[src/rtl/cordic_pkg.sv]
// Shared types and constants for the CORDIC result drain path.
// Holds the pair layout, the byte-select encoding and the default pair depth.
package cordic_pkg;

  localparam int DEPTH_DEF = 4;

  typedef enum logic {
    SEL_X = 1'b0,
    SEL_Y = 1'b1
  } sel_e;

  typedef struct packed {
    logic [7:0] nx;
    logic [7:0] ny;
  } pair_t;

endpackage

[src/rtl/cordic_pair_fifo.sv]
// Pair FIFO: DEPTH entries of {nx, ny}; pointers carry an extra wrap bit.
// Data and flags are visible the cycle after a push; the caller gates push/pop.
module cordic_pair_fifo
  import cordic_pkg::*;
#(
  parameter int DEPTH = DEPTH_DEF
) (
  input  logic                   ck,
  input  logic                   raz,
  input  logic                   i_push,
  input  pair_t                  i_wdat,
  input  logic                   i_pop,
  output pair_t                  o_rdat,
  output logic                   o_full,
  output logic                   o_empty,
  output logic [$clog2(DEPTH):0] o_level
);

  localparam int AW = $clog2(DEPTH);

  logic [AW:0] r_wp;
  logic [AW:0] r_rp;
  pair_t       r_mem [DEPTH];

  assign o_empty = (r_wp == r_rp);
  assign o_full  = (r_wp[AW-1:0] == r_rp[AW-1:0]) && (r_wp[AW] != r_rp[AW]);
  assign o_level = r_wp - r_rp;
  assign o_rdat  = r_mem[r_rp[AW-1:0]];

  always_ff @(posedge ck or negedge raz) begin
    if (!raz) begin
      r_wp <= '0;
      r_rp <= '0;
    end else begin
      if (i_push) r_wp <= r_wp + 1'b1;
      if (i_pop)  r_rp <= r_rp + 1'b1;
    end
  end

  // Storage is deliberately left out of reset; the pointers alone define validity.
  always_ff @(posedge ck) begin
    if (i_push) r_mem[r_wp[AW-1:0]] <= i_wdat;
  end

endmodule

[src/rtl/cordic_out.sv]
// Drains rotator (nx, ny) pairs into a FIFO and serialises them nx-then-ny on a byte channel.
// Outputs decode registered state only; a pair frees its slot when its ny byte is taken.
module cordic_out
  import cordic_pkg::*;
#(
  parameter int DEPTH = DEPTH_DEF
) (
  input  logic                   ck,
  input  logic                   raz,
  input  logic                   rok_nxy_p,
  input  logic [7:0]             nx_p,
  input  logic [7:0]             ny_p,
  output logic                   rd_nxy_p,
  input  logic                   rd_b_p,
  output logic                   rok_b_p,
  output logic [7:0]             b_p,
  output logic                   sel_p,
  output logic [$clog2(DEPTH):0] level_p
);

  sel_e  r_sel;
  logic  w_full;
  logic  w_empty;
  logic  w_push;
  logic  w_byte_pop;
  logic  w_pair_pop;
  pair_t w_wdat;
  pair_t w_head;

  assign w_wdat     = '{nx: nx_p, ny: ny_p};
  assign w_push     = rok_nxy_p & rd_nxy_p;
  assign w_byte_pop = rok_b_p & rd_b_p;
  assign w_pair_pop = w_byte_pop & (r_sel == SEL_Y);

  cordic_pair_fifo #(
    .DEPTH (DEPTH)
  ) u_fifo (
    .ck      (ck),
    .raz     (raz),
    .i_push  (w_push),
    .i_wdat  (w_wdat),
    .i_pop   (w_pair_pop),
    .o_rdat  (w_head),
    .o_full  (w_full),
    .o_empty (w_empty),
    .o_level (level_p)
  );

  // Full is registered state, so a same-cycle ny pop never opens a slot for a push.
  assign rd_nxy_p = ~w_full & raz;
  assign rok_b_p  = ~w_empty;
  assign sel_p    = r_sel;
  assign b_p      = (r_sel == SEL_Y) ? w_head.ny : w_head.nx;

  always_ff @(posedge ck or negedge raz) begin
    if (!raz) begin
      r_sel <= SEL_X;
    end else if (w_byte_pop) begin
      r_sel <= (r_sel == SEL_X) ? SEL_Y : SEL_X;
    end
  end

endmodule
[config.mk]
export PLATFORM = asap7
export DESIGN_NAME = cordic_out
export DESIGN_NICKNAME = d
export VERILOG_FILES = /design/src/rtl/cordic_pkg.sv /design/src/rtl/cordic_pair_fifo.sv /design/src/rtl/cordic_out.sv
export SDC_FILE = /design/constraint.sdc
export NUM_CORES = 1
export LEC_CHECK = 0
export ABC_AREA = 1
export ABC_CLOCK_PERIOD_IN_PS = 600
export BUFFER_PORTS_ARGS = -buffer_cell BUFx2_ASAP7_75t_R
export CELL_PAD_IN_SITES_DETAIL_PLACEMENT = 1
export CELL_PAD_IN_SITES_GLOBAL_PLACEMENT = 1
export CORE_MARGIN = 1
export CORE_UTILIZATION = 52
export CORNER = TC
export CTS_BUF_LIST = BUFx8_ASAP7_75t_R
export CTS_CLUSTER_DIAMETER = 40
export CTS_CLUSTER_SIZE = 12
export DETAILED_ROUTE_END_ITERATION = 10
export GPL_TIMING_DRIVEN = 0
export PLACE_DENSITY_LB_ADDON = 0.05
export REMOVE_ABC_BUFFERS = 1
export SLEW_MARGIN = 20
export SYNTH_ARGS = -nofsm -noshare
export SYNTH_HDL_FRONTEND = slang
export SYNTH_SLANG_ARGS = --single-unit
[constraint.sdc]
# times in ps, capacitances in fF
create_clock -name ck -period 600 [get_ports ck]
set_input_delay 120 -clock ck [delete_from_list [all_inputs] [get_ports ck]]
set_output_delay 120 -clock ck [all_outputs]
set_load 2 [all_outputs]
==> impl_metrics.py, run 1 <==
metrics = {
    "cts": {
        "clkTransAtPathRegs_ps": 15,
        "cts-resized-gates": 0,
        "cts_buffers": 9,
        "clock_latency_ps": 52,
        "ctsHoldBuffers": 0,
        "clockBufferDepth": 2,
        "cts_setup_buffers": 0,
        "cts_tree": "built",
        "cts_root_buffer": "BUFx8",
        "cts.htree.levels": 3,
        "cts_sinks": 71,
    },
    "floorplan": {
        "die_h_um": 13.1,
        "io_pins": 34,
        "core_um2": 120,
        "start_util": 0.540,
        "chipWidth_um": 13.1,
        "fp-row-count": 40,
        "die_area_um2": 173,
    },
    "yosys": {
        "synth_area_um2": 64.5,
        "synth_compound_area_frac": 0.219,
        "synthCells": 500,
        "synth_cell_types": 25,
        "synthAdderAreaFrac": 0.00316,
        "synth-simple-area-share": 0.297,
        "synth_xor_area_frac": 0.0298,
        "yosysWarnings": 1,
        "ys_seq_area_frac": 0.330,
        "synth.avg_cell_area_um2": 0.129,
        "synth_seq_cells": 71,
        "synth_comb_area_leader": "simple AND/OR/NAND/NOR gates",
    },
    "placed_design": {
        "dpl.cell_count": 583,
        "hpwl_um": 824,
        "dpl-instance-area_um2": 67.4,
        "io_buffer_count": 33,
        "globalplace.congestion": 0.508,
    },
    "layout": {
        "n_antenna_cell": 0,
        "drive_gt1_frac": 0.189,
        "stdcell_area_um2": 70.5,
        "final_core_util": 0.590,
        "layout_commonest_cell": "NAND2x1",
        "syn_to_final_growth_pct": 9.27,
        "stdcell_count": 603,
        "fin_nets": 539,
        "mostFrequentLayoutCells": "86 x NAND2x1, 77 x INVx1, 69 x OAI21x1, 66 x NAND3x1, 64 x DFFHQNx1",
    },
    "sta": {
        "setup_viol": 0,
        "hold_violations": 0,
        "post-route-period-util": 0.955,
        "worstMarginPinSlew_ps": 232,
        "fmax_mhz": 1740,
        "clock_skew_ps": 2.35,
        "final.min_clock_period_ps": 573,
        "slew_headroom": 0.275,
        "rsz0062_at_grt": "no",
        "setup_tns_ps": 0,
        "final-max-slew-violation-count": 0,
    },
    "setup_path": {
        "crit_chain": "NOR2x1, NAND2x1, OA211x2, AOI22x1, BUFx2",
        "path_delay_family": "simple AND/OR/NAND/NOR gates",
        "critPathKind": "register to primary output",
        "end_kind": "primary output",
        "worstSetupStartpointType": "register",
        "required_ps": 480,
        "path_buf_inv": 1,
        "cp_data_arrival_time_ps": 453,
        "worst_path_largest_cell_delay_ps": 144,
        "worstPathMaxFanout": 22,
        "cp_slowest_cell": "DFFASRHQNx1",
    },
    "power": {
        "power_leakage_nw": 51.5,
        "p_total_mw": 0.972,
        "vdd_drop_max_mv": 8.25,
        "powerDensity_nw_per_um2": 13800,
    },
    "global_routing": {
        "grt_util_all_layers": 0.0926,
        "grt-ovfl-total": 0,
        "grt_pass1_wl_um": 2050,
        "grt_max_degree": 23,
        "first_global_vias": 4029,
    },
    "routing": {
        "firstDrtPassIters": 3,
        "wl_um": 1260,
        "ant_nets": 0,
        "routedWlPerCell_um": 2.09,
        "drt_iter0_markers": 57,
        "drc": 0,
        "via_per_inst": 6.77,
        "num_vias": 4084,
    },
    "outcome": {
        "outcome": "finished clean",
    },
    "min_path": {
        "min-delay-path-class": "register to register",
    },
    "flow_run": {
        "cap_violations": 0,
    },
}
-- routing by layer --
metal,wire length [um],track usage
M2,534,0.214
M3,634,0.188
M4,58,0.0188
M5,32,0.0291
M6,0,0
M7,0,0
-- path summary, 6_finish.rpt --
kind                            slack, ps          startpoint                  to  cells past startpoint
worst max register to register        193      u_fifo.r_rp[0]  u_fifo.r_mem[2][8]                      8
worst min-delay path                   63  u_fifo.r_mem[2][2]  u_fifo.r_mem[2][2]                      3
worst min register to register         63  u_fifo.r_mem[2][2]  u_fifo.r_mem[2][2]                      3
worst max-delay path                   27      u_fifo.r_rp[0]              b_p[6]                      5
max in group asynchronous             521                 raz      u_fifo.r_rp[0]                      1
min in group asynchronous              64                 raz      u_fifo.r_wp[2]                      1
-- sequential cells by signal, indices dropped and copies added, names as in the netlist --
| name | flops |
|---|---|
| u_fifo.r_mem | 64 |
| u_fifo.r_rp | 3 |
| u_fifo.r_wp | 3 |
| sel_p | 1 |
-- synthesized netlist by cell type --
library cell,count,area [um^2]
AND2x2,1,0.0875
AND3x1,1,0.0875
AO21x1,32,2.80
AOI21x1,1,0.117
AOI22x1,8,1.17
BUFx12f,3,0.787
BUFx2,38,2.77
BUFx3,6,0.525
BUFx6f,2,0.292
DFFASRHQNx1,7,2.65
DFFHQNx1,64,18.7
FAx1,1,0.204
INVx1,76,3.32
INVx2,1,0.0583
NAND2x1,86,7.52
NAND2x2,1,0.146
NAND3x1,66,10.6
NOR2x1,5,0.437
NOR2x2,2,0.292
OA211x2,16,1.87
OA21x2,1,0.102
OAI21x1,69,8.05
TIEHIx1,1,0.0437
XNOR2x2,6,0.962
XOR2x2,6,0.962
-- power breakdown --
group	switching (mW)	internal [mW]	leakage [nW]	total [mW]
logic	0.319	0.218	32.4	0.537
clock network	0.0518	0.0746	3.28	0.126
registers	0.0496	0.260	15.9	0.309
total	0.420	0.552	51.5	0.972
-- logic make-up (layout without fill, tap and decap cells) --
logic type / count (synthesis) / in the layout
flops: 71 / 71
fa+ha+maj: 1 / 1
simple gates: 162 / 162
compound gates: 127 / 127
xor+xnor: 12 / 12
other cells: 1 / 7
buf+inv: 126 / 143
-- per-stage QoR --
step | setup WS [ps] | hold slack [ps]
after floorplan | -24.3 | 61.4
after global placement | -121 | 62.5
after detailed placement | 88.3 | 63.4
after CTS | 29.6 | 63.7
after global routing | 6.07 | 62.8
final | 26.7 | 63.2
-- layout make-up --
class / instances / area (um^2)
well taps: 80 / 2.33
tie cells: 7 / 0.306
flip-flops and latches: 71 / 21.3
clock inverters: 3 / 0.190
clock buffers: 13 / 2.27
repair buffers: 50 / 5.29
multi-input cells: 302 / 35.4
inverters: 77 / 3.38
fillers: 835 / 49.1
-- worst register-to-register path: cells and delay by family, from the launching register on --
| kind | cells | stage delay (ps) |
|---|---|---|
| flip-flops | 1 | 136 |
| AND/OR/NAND/NOR | 3 | 88 |
| buffers and inverters | 2 | 75 |
| XOR/XNOR | 1 | 60 |
| AO/OA/AOI/OAI | 2 | 35 |
No activity file was read; power rests on OpenSTA's default activity.
==> run 2: changes to the inputs <==
- SYNTH_HIERARCHICAL: not set -> 1
- SYNTH_MINIMUM_KEEP_SIZE: not set -> 0
==> run 2 against run 1 <==
First-iteration DRC count increased by 32%. Critical path depth is 4 higher. Final cell count rose by 5.6%. Setup slack improved by 41 ps. Critical endpoint is now b_p[0]. Die area is 2.1% higher. Register-to-register slack worse by 120 ps. Clock power down 12%. Sequential share of layout area decreased by 0.94 points. Global-route usage is 0.13 points lower. Final area increased by 3.2%. Largest power group unchanged. Critical path type unchanged. Power up 4.3%.
==> impl_metrics.py, run 2 <==
metrics = {
    "yosys": {
        "ys.flop_type": "DFFHQNx1",
        "async_reset_ff_frac": 0.0986,
        "synth_xor_area_frac": 0.0267,
        "synth_comb_area_leader": "compound AO/OA/AOI/OAI gates",
        "synth_top_area_frac": 0.282,
        "yosysMostFrequentCell": "OAI21x1",
        "yosysWarnings": 33,
        "synth-simple-area-share": 0.245,
        "ys_seq_area_frac": 0.323,
        "synth_cell_types": 26,
        "synth.avg_cell_area_um2": 0.130,
        "synthCells": 510,
        "synthAdderAreaFrac": 0.00309,
        "synth_seq_cells": 71,
        "synth_compound_area_frac": 0.271,
        "synth_area_leaders": "DFFHQNx1 28%, OAI21x1 27%, NOR2x1 8.7%, INVx1 6.0%, NAND3x2 4.4%",
        "synth_common_cells": "153 x OAI21x1, 91 x INVx1, 66 x NOR2x1, 64 x DFFHQNx1, 33 x NAND2x1",
        "synth_area_um2": 66.1,
        "yosys.area.top_type": "DFFHQNx1",
    },
    "routing": {
        "wl_m2_um": 534,
        "ant_nets": 0,
        "drt_iter0_markers": 75,
        "m4_length_um": 64,
        "via_per_inst": 6.33,
        "routedWlPerCell_um": 1.94,
        "num_vias": 4035,
        "drc": 0,
        "firstDrtPassIters": 2,
        "wl_um": 1240,
        "m3WireLength_um": 611,
    },
    "floorplan": {
        "start_util": 0.532,
        "io_pins": 34,
        "chipWidth_um": 13.3,
        "core_um2": 124,
        "die_h_um": 13.3,
        "fp-row-count": 41,
        "die_area_um2": 176,
    },
    "cts": {
        "ctsHoldBuffers": 0,
        "clkTransAtPathRegs_ps": 16,
        "cts.htree.levels": 3,
        "clock_latency_ps": 53,
        "cts-resized-gates": 0,
        "clockBufferDepth": 2,
        "cts_buffers": 9,
        "cts_tree": "built",
        "cts_root_buffer": "BUFx8",
        "cts_setup_buffers": 0,
        "cts_sinks": 71,
    },
    "placed_design": {
        "globalplace.congestion": 0.500,
        "pre_cts_ws_ps": 65.6,
        "hpwl_um": 883,
        "dpl-instance-area_um2": 70.7,
        "io_buffer_count": 33,
    },
    "setup_path": {
        "end_kind": "primary output",
        "cp_slowest_cell": "DFFASRHQNx1",
        "worstSetupStartpointType": "register",
        "crit_chain": "BUFx6f, BUFx6f, INVx3, NOR2x1, OAI21x1, NAND2x1, NAND2x1, OAI21x1, BUFx2",
        "r2r-start": "u_fifo/r_rp[1]",
        "cp-startpoint": "u_fifo/r_rp[0]",
        "cp_data_arrival_time_ps": 412,
        "worst_path_largest_cell_delay_ps": 102,
        "required_ps": 480,
        "rrSetupSlack_ps": 68,
        "rr_worst_depth": 11,
        "critPathKind": "register to primary output",
        "worst_r2r_endpoint": "u_fifo/r_mem[2][4]",
        "critPathCapture": "b_p[0]",
        "worstPathMaxFanout": 34,
    },
    "sta": {
        "setup_viol": 0,
        "slew_headroom": 0.381,
        "final-max-slew-violation-count": 0,
        "final.min_clock_period_ps": 532,
        "rsz0062_at_grt": "no",
        "clock_skew_ps": 2.67,
        "hold_violations": 0,
        "worst_slack_ps": 67.5,
        "fmax_mhz": 1880,
        "worstMarginPinSlew_ps": 198,
        "post-route-period-util": 0.887,
    },
    "layout": {
        "layout_commonest_cell": "OAI21x1",
        "mostFrequentLayoutCells": "153 x OAI21x1, 93 x INVx1, 66 x NOR2x1, 64 x DFFHQNx1",
        "drive_gt1_frac": 0.214,
        "stdcell_area_um2": 72.7,
        "seqCellArea_um2": 21.3,
        "final_core_util": 0.585,
        "fin_nets": 571,
        "multi_input_area_um2": 36.1,
        "n_antenna_cell": 0,
        "largest_reg_flops": 64,
        "nFillCells": 923,
        "syn_to_final_growth_pct": 10.1,
    },
    "power": {
        "p_sw_mw": 0.470,
        "p_int_mw": 0.544,
        "power_leakage_nw": 54.7,
        "combPwrFrac": 0.575,
        "vdd_drop_max_mv": 8.97,
        "switching_share": 0.464,
        "pwr-share-seq": 0.316,
        "pwr-share-clk": 0.109,
        "powerDensity_nw_per_um2": 13900,
    },
    "global_routing": {
        "grt_util_all_layers": 0.0913,
        "grt_max_degree": 35,
        "use_m4": 0.0186,
        "busiest_layer": "M2",
        "grt_pass1_wl_um": 2000,
        "grt-ovfl-total": 0,
        "m2_usage": 0.215,
        "first_global_vias": 3995,
        "use_m3": 0.185,
    },
    "outcome": {
        "outcome": "finished clean",
    },
    "flow_run": {
        "cap_violations": 0,
    },
    "min_path": {
        "min-delay-path-class": "input port to asynchronous set/reset pin",
    },
}
## run 2: cell count changes in the layout (fill, tap and decap cells not counted), sizes merged, moves of 8 or more
cell	previous run	this run
NAND3	66	17
OA211	16	0
AOI22	8	0
INV	80	103
NOR2	7	68
AO21	32	1
OAI21	69	153
NAND2	87	51
## run 2: metrics by stage
step	total power [mW]	hold WS [ps]	cells	TNS, ps
detailed placement	0.914	64.3	621	0
CTS	1.02	62.5	637	0
finish	1.01	62.6	637	0
global placement	0.861	63.4	597	-18756
floorplan	0.772	62.1	482	-9367
global route	1.06	61.6	637	0
## run 2: worst max-delay path: cells and delay by family (launching register included)
kind	cells	cell delay, ps
AOI/OAI and AO/OA	2	33
buffers and inverters	4	154
DFF	1	102
and+or+nand+nor	3	57
## run 2: kinds of logic after synthesis
kind of cell               Yosys count
AOI/OAI and AO/OA                  154
DFF                                 71
and+or+nand+nor                    141
other                                2
adders and majority gates            1
xor gates and xnor gates            11
buffers and inverters              130
## run 2: power by group through the flow
stage               logic, mW  registers, mW  clock network (mW)
finish                  0.583          0.320               0.111
global route            0.615          0.325               0.117
CTS                     0.590          0.321               0.112
detailed placement      0.588          0.326                   0
global placement        0.472          0.390                   0
floorplan               0.401          0.371                   0
## run 2: area by class of cell
| cell class | count | share of cell area |
|---|---|---|
| Tie cell | 7 | 0.00421 |
| Clock buffer | 10 | 0.0241 |
| Multi-Input combinational cell | 307 | 0.496 |
| Clock inverter | 6 | 0.00461 |
| Inverter | 97 | 0.0613 |
| Timing Repair Buffer | 57 | 0.0836 |
| Sequential cell | 71 | 0.293 |
| Tap cell | 82 | 0.0329 |
## run 2: per-layer routing
metal  vias to the layer above  share of wire
M6                           0              0
M3                         135           0.49
M1                        1639              -
M7                           -              0
M2                        2235           0.43
M5                           0          0.022
M4                          26          0.052
## run 2: worst min-delay path by stage
| stage | from | end | slack [ps] | depth (start not counted) |
|---|---|---|---|---|
| after floorplan | u_fifo/r_mem[3][0] | u_fifo/r_mem[3][0] | 62 | 3 |
| after global placement | u_fifo/r_mem[1][8] | u_fifo/r_mem[1][8] | 63 | 3 |
| after detailed placement | u_fifo/r_mem[3][4] | u_fifo/r_mem[3][4] | 64 | 3 |
| after CTS | raz | u_fifo/r_wp[1] | 62 | 1 |
| after global routing | raz | u_fifo/r_wp[1] | 62 | 1 |
| final | raz | u_fifo/r_wp[1] | 63 | 1 |
==> run 3: changes to the inputs <==
--- a/config.mk
+++ b/config.mk
@@ -19,5 +19,5 @@
 export DETAILED_ROUTE_END_ITERATION = 10
 export GPL_TIMING_DRIVEN = 0
-export PLACE_DENSITY_LB_ADDON = 0.05
+export PLACE_DENSITY = 0.85
 export REMOVE_ABC_BUFFERS = 1
 export SLEW_MARGIN = 20
==> constraint.sdc (replaced) <==
# times in ps, capacitances in fF
create_clock -name ck -period 600 [get_ports ck]
set_input_delay 60 -clock ck [delete_from_list [all_inputs] [get_ports ck]]
set_output_delay 60 -clock ck [all_outputs]
set_load 2 [all_outputs]
==> run 3 against run 2 <==
Combinational power is essentially flat. Largest power group unchanged. Via count grew 2.8%. Clock skew is essentially flat. Global-route usage grew 0.54 points. Flip-flop and latch count is the same. Sequential power is essentially flat.
==> impl_metrics.py, run 3 (synthesis gave the netlist of run 2 again) <==
metrics = {
    "outcome": {
        "outcome": "finished clean",
    },
    "sta": {
        "rsz0062_at_grt": "no",
        "setup_viol": 0,
        "slew_headroom": 0.387,
        "fmax_mhz": 2110,
        "worst_slack_ps": 125,
        "final.min_clock_period_ps": 475,
        "post-route-period-util": 0.791,
        "clock_skew_ps": 2.71,
        "final-max-slew-violation-count": 0,
        "hold_violations": 0,
        "worstMarginPinSlew_ps": 196,
        "setup_tns_ps": 0,
    },
    "routing": {
        "drt_iter0_markers": 34,
        "m4_length_um": 72,
        "wl_m2_um": 495,
        "routedWlPerCell_um": 2.06,
        "via_per_inst": 6.54,
        "drc": 0,
        "ant_nets": 0,
        "firstDrtPassIters": 3,
        "wl_um": 1300,
        "num_vias": 4149,
        "m3WireLength_um": 703,
    },
    "cts": {
        "cts_root_buffer": "BUFx8",
        "clkTransAtPathRegs_ps": 15,
        "clock_latency_ps": 53,
        "cts-resized-gates": 0,
        "ctsHoldBuffers": 0,
        "cts_buffers": 9,
        "cts.htree.levels": 3,
        "cts_tree": "built",
        "cts_setup_buffers": 0,
        "clockBufferDepth": 2,
        "cts_sinks": 71,
    },
    "setup_path": {
        "cp_common_cell": "NAND2x2",
        "required_ps": 637,
        "end_kind": "register",
        "crit_chain": "XOR2x2, NOR3x1, INVx1, AND3x1, BUFx6f, NAND2x2, INVx2, NAND2x2, OAI21x1",
        "worstPathMaxFanout": 33,
        "worstSetupStartpointType": "register",
        "cp_slowest_cell": "DFFASRHQNx1",
        "critPathKind": "register to register",
        "worst_path_largest_cell_delay_ps": 97,
        "cp_data_arrival_time_ps": 512,
    },
    "layout": {
        "syn_to_final_growth_pct": 9.84,
        "largest_reg_flops": 64,
        "fin_nets": 570,
        "drive_gt1_frac": 0.210,
        "stdcell_count": 634,
        "mostFrequentLayoutCells": "153 x OAI21x1, 93 x INVx1, 66 x NOR2x1, 64 x DFFHQNx1",
        "layout_commonest_cell": "OAI21x1",
        "n_antenna_cell": 0,
    },
    "global_routing": {
        "grt_util_all_layers": 0.0967,
        "first_global_vias": 4326,
        "grt-ovfl-total": 0,
        "grt_max_degree": 35,
        "grt_pass1_wl_um": 2140,
    },
    "floorplan": {
        "die_area_um2": 176,
        "core_um2": 124,
        "start_util": 0.532,
        "fp-row-count": 41,
        "io_pins": 34,
        "chipWidth_um": 13.3,
        "die_h_um": 13.3,
    },
    "placed_design": {
        "globalplace.congestion": 0.496,
        "dpl.cell_count": 620,
        "io_buffer_count": 33,
        "hpwl_um": 950,
        "pre_cts_ws_ps": 128,
    },
    "min_path": {
        "min-delay-path-class": "input port to asynchronous set/reset pin",
    },
    "power": {
        "vdd_drop_max_mv": 8.37,
        "p_total_mw": 1.02,
        "power_leakage_nw": 54.6,
        "powerDensity_nw_per_um2": 14000,
    },
    "flow_run": {
        "cap_violations": 0,
    },
}
[run 3: cell types whose count changed in the layout (fill, tap and decap cells not counted), sizes merged]
cell  previous run  this run
INV            103       100
[run 3: area by class of cell]
cell class	count	area, um^2
clock buffer	11	1.92
multi-input combinational	307	36.1
fill	922	51.7
tie	7	0.306
sequential	71	21.3
tap	82	2.39
inverter	97	4.46
timing repair buffer	56	5.93
clock inverter	3	0.160
[run 3: path summary, 6_finish.rpt]
| path | from | to | slack (ps) | cells after the start |
|---|---|---|---|---|
| worst max-delay path | u_fifo/r_wp[0] | u_fifo/r_mem[2][13] | 125 | 9 |
| worst min-delay path | raz | u_fifo/r_wp[0] | 4 | 1 |
| worst max register to register | u_fifo/r_wp[0] | u_fifo/r_mem[2][13] | 125 | 9 |
| worst min register to register | u_fifo/r_mem[3][1] | u_fifo/r_mem[3][1] | 64 | 3 |
| max in group asynchronous | raz | u_fifo/r_rp[1] | 582 | 1 |
| min in group ck | rd_b_p | sel_p | 36 | 3 |
[run 3: through the flow]
stage	hold WS, ps	utilization	area, um^2
after floorplan	38.8	-	62.2
after global placement	60.4	0.539	67.0
after detailed placement	62.0	0.567	70.5
after CTS	2.94	0.584	72.6
after global routing	1.97	0.584	72.6
final	4.31	0.584	72.6
[run 3: worst max-delay path: cells and delay by family, from the launching register on]
family                 cells  cell delay, ps
AND/OR/NAND/NOR            4             181
flip-flops                 1              97
buffers and inverters      3              91
XOR/XNOR                   1              58
AO/OA/AOI/OAI              1              23
[run 3: where the power goes]
part / total (mW) / internal (mW) / switching, mW / leakage [nW]
clock: 0.112 / 0.0632 / 0.0492 / 2.75
combinational: 0.584 / 0.220 / 0.364 / 35.9
sequential: 0.322 / 0.262 / 0.0597 / 15.9
[run 3: per-layer routing]
layer | global-route usage | share of wire
M7 | 0 | 0
M6 | 0 | 0
M5 | 0.0288 | 0.025
M4 | 0.0183 | 0.055
M3 | 0.215 | 0.54
M2 | 0.205 | 0.38
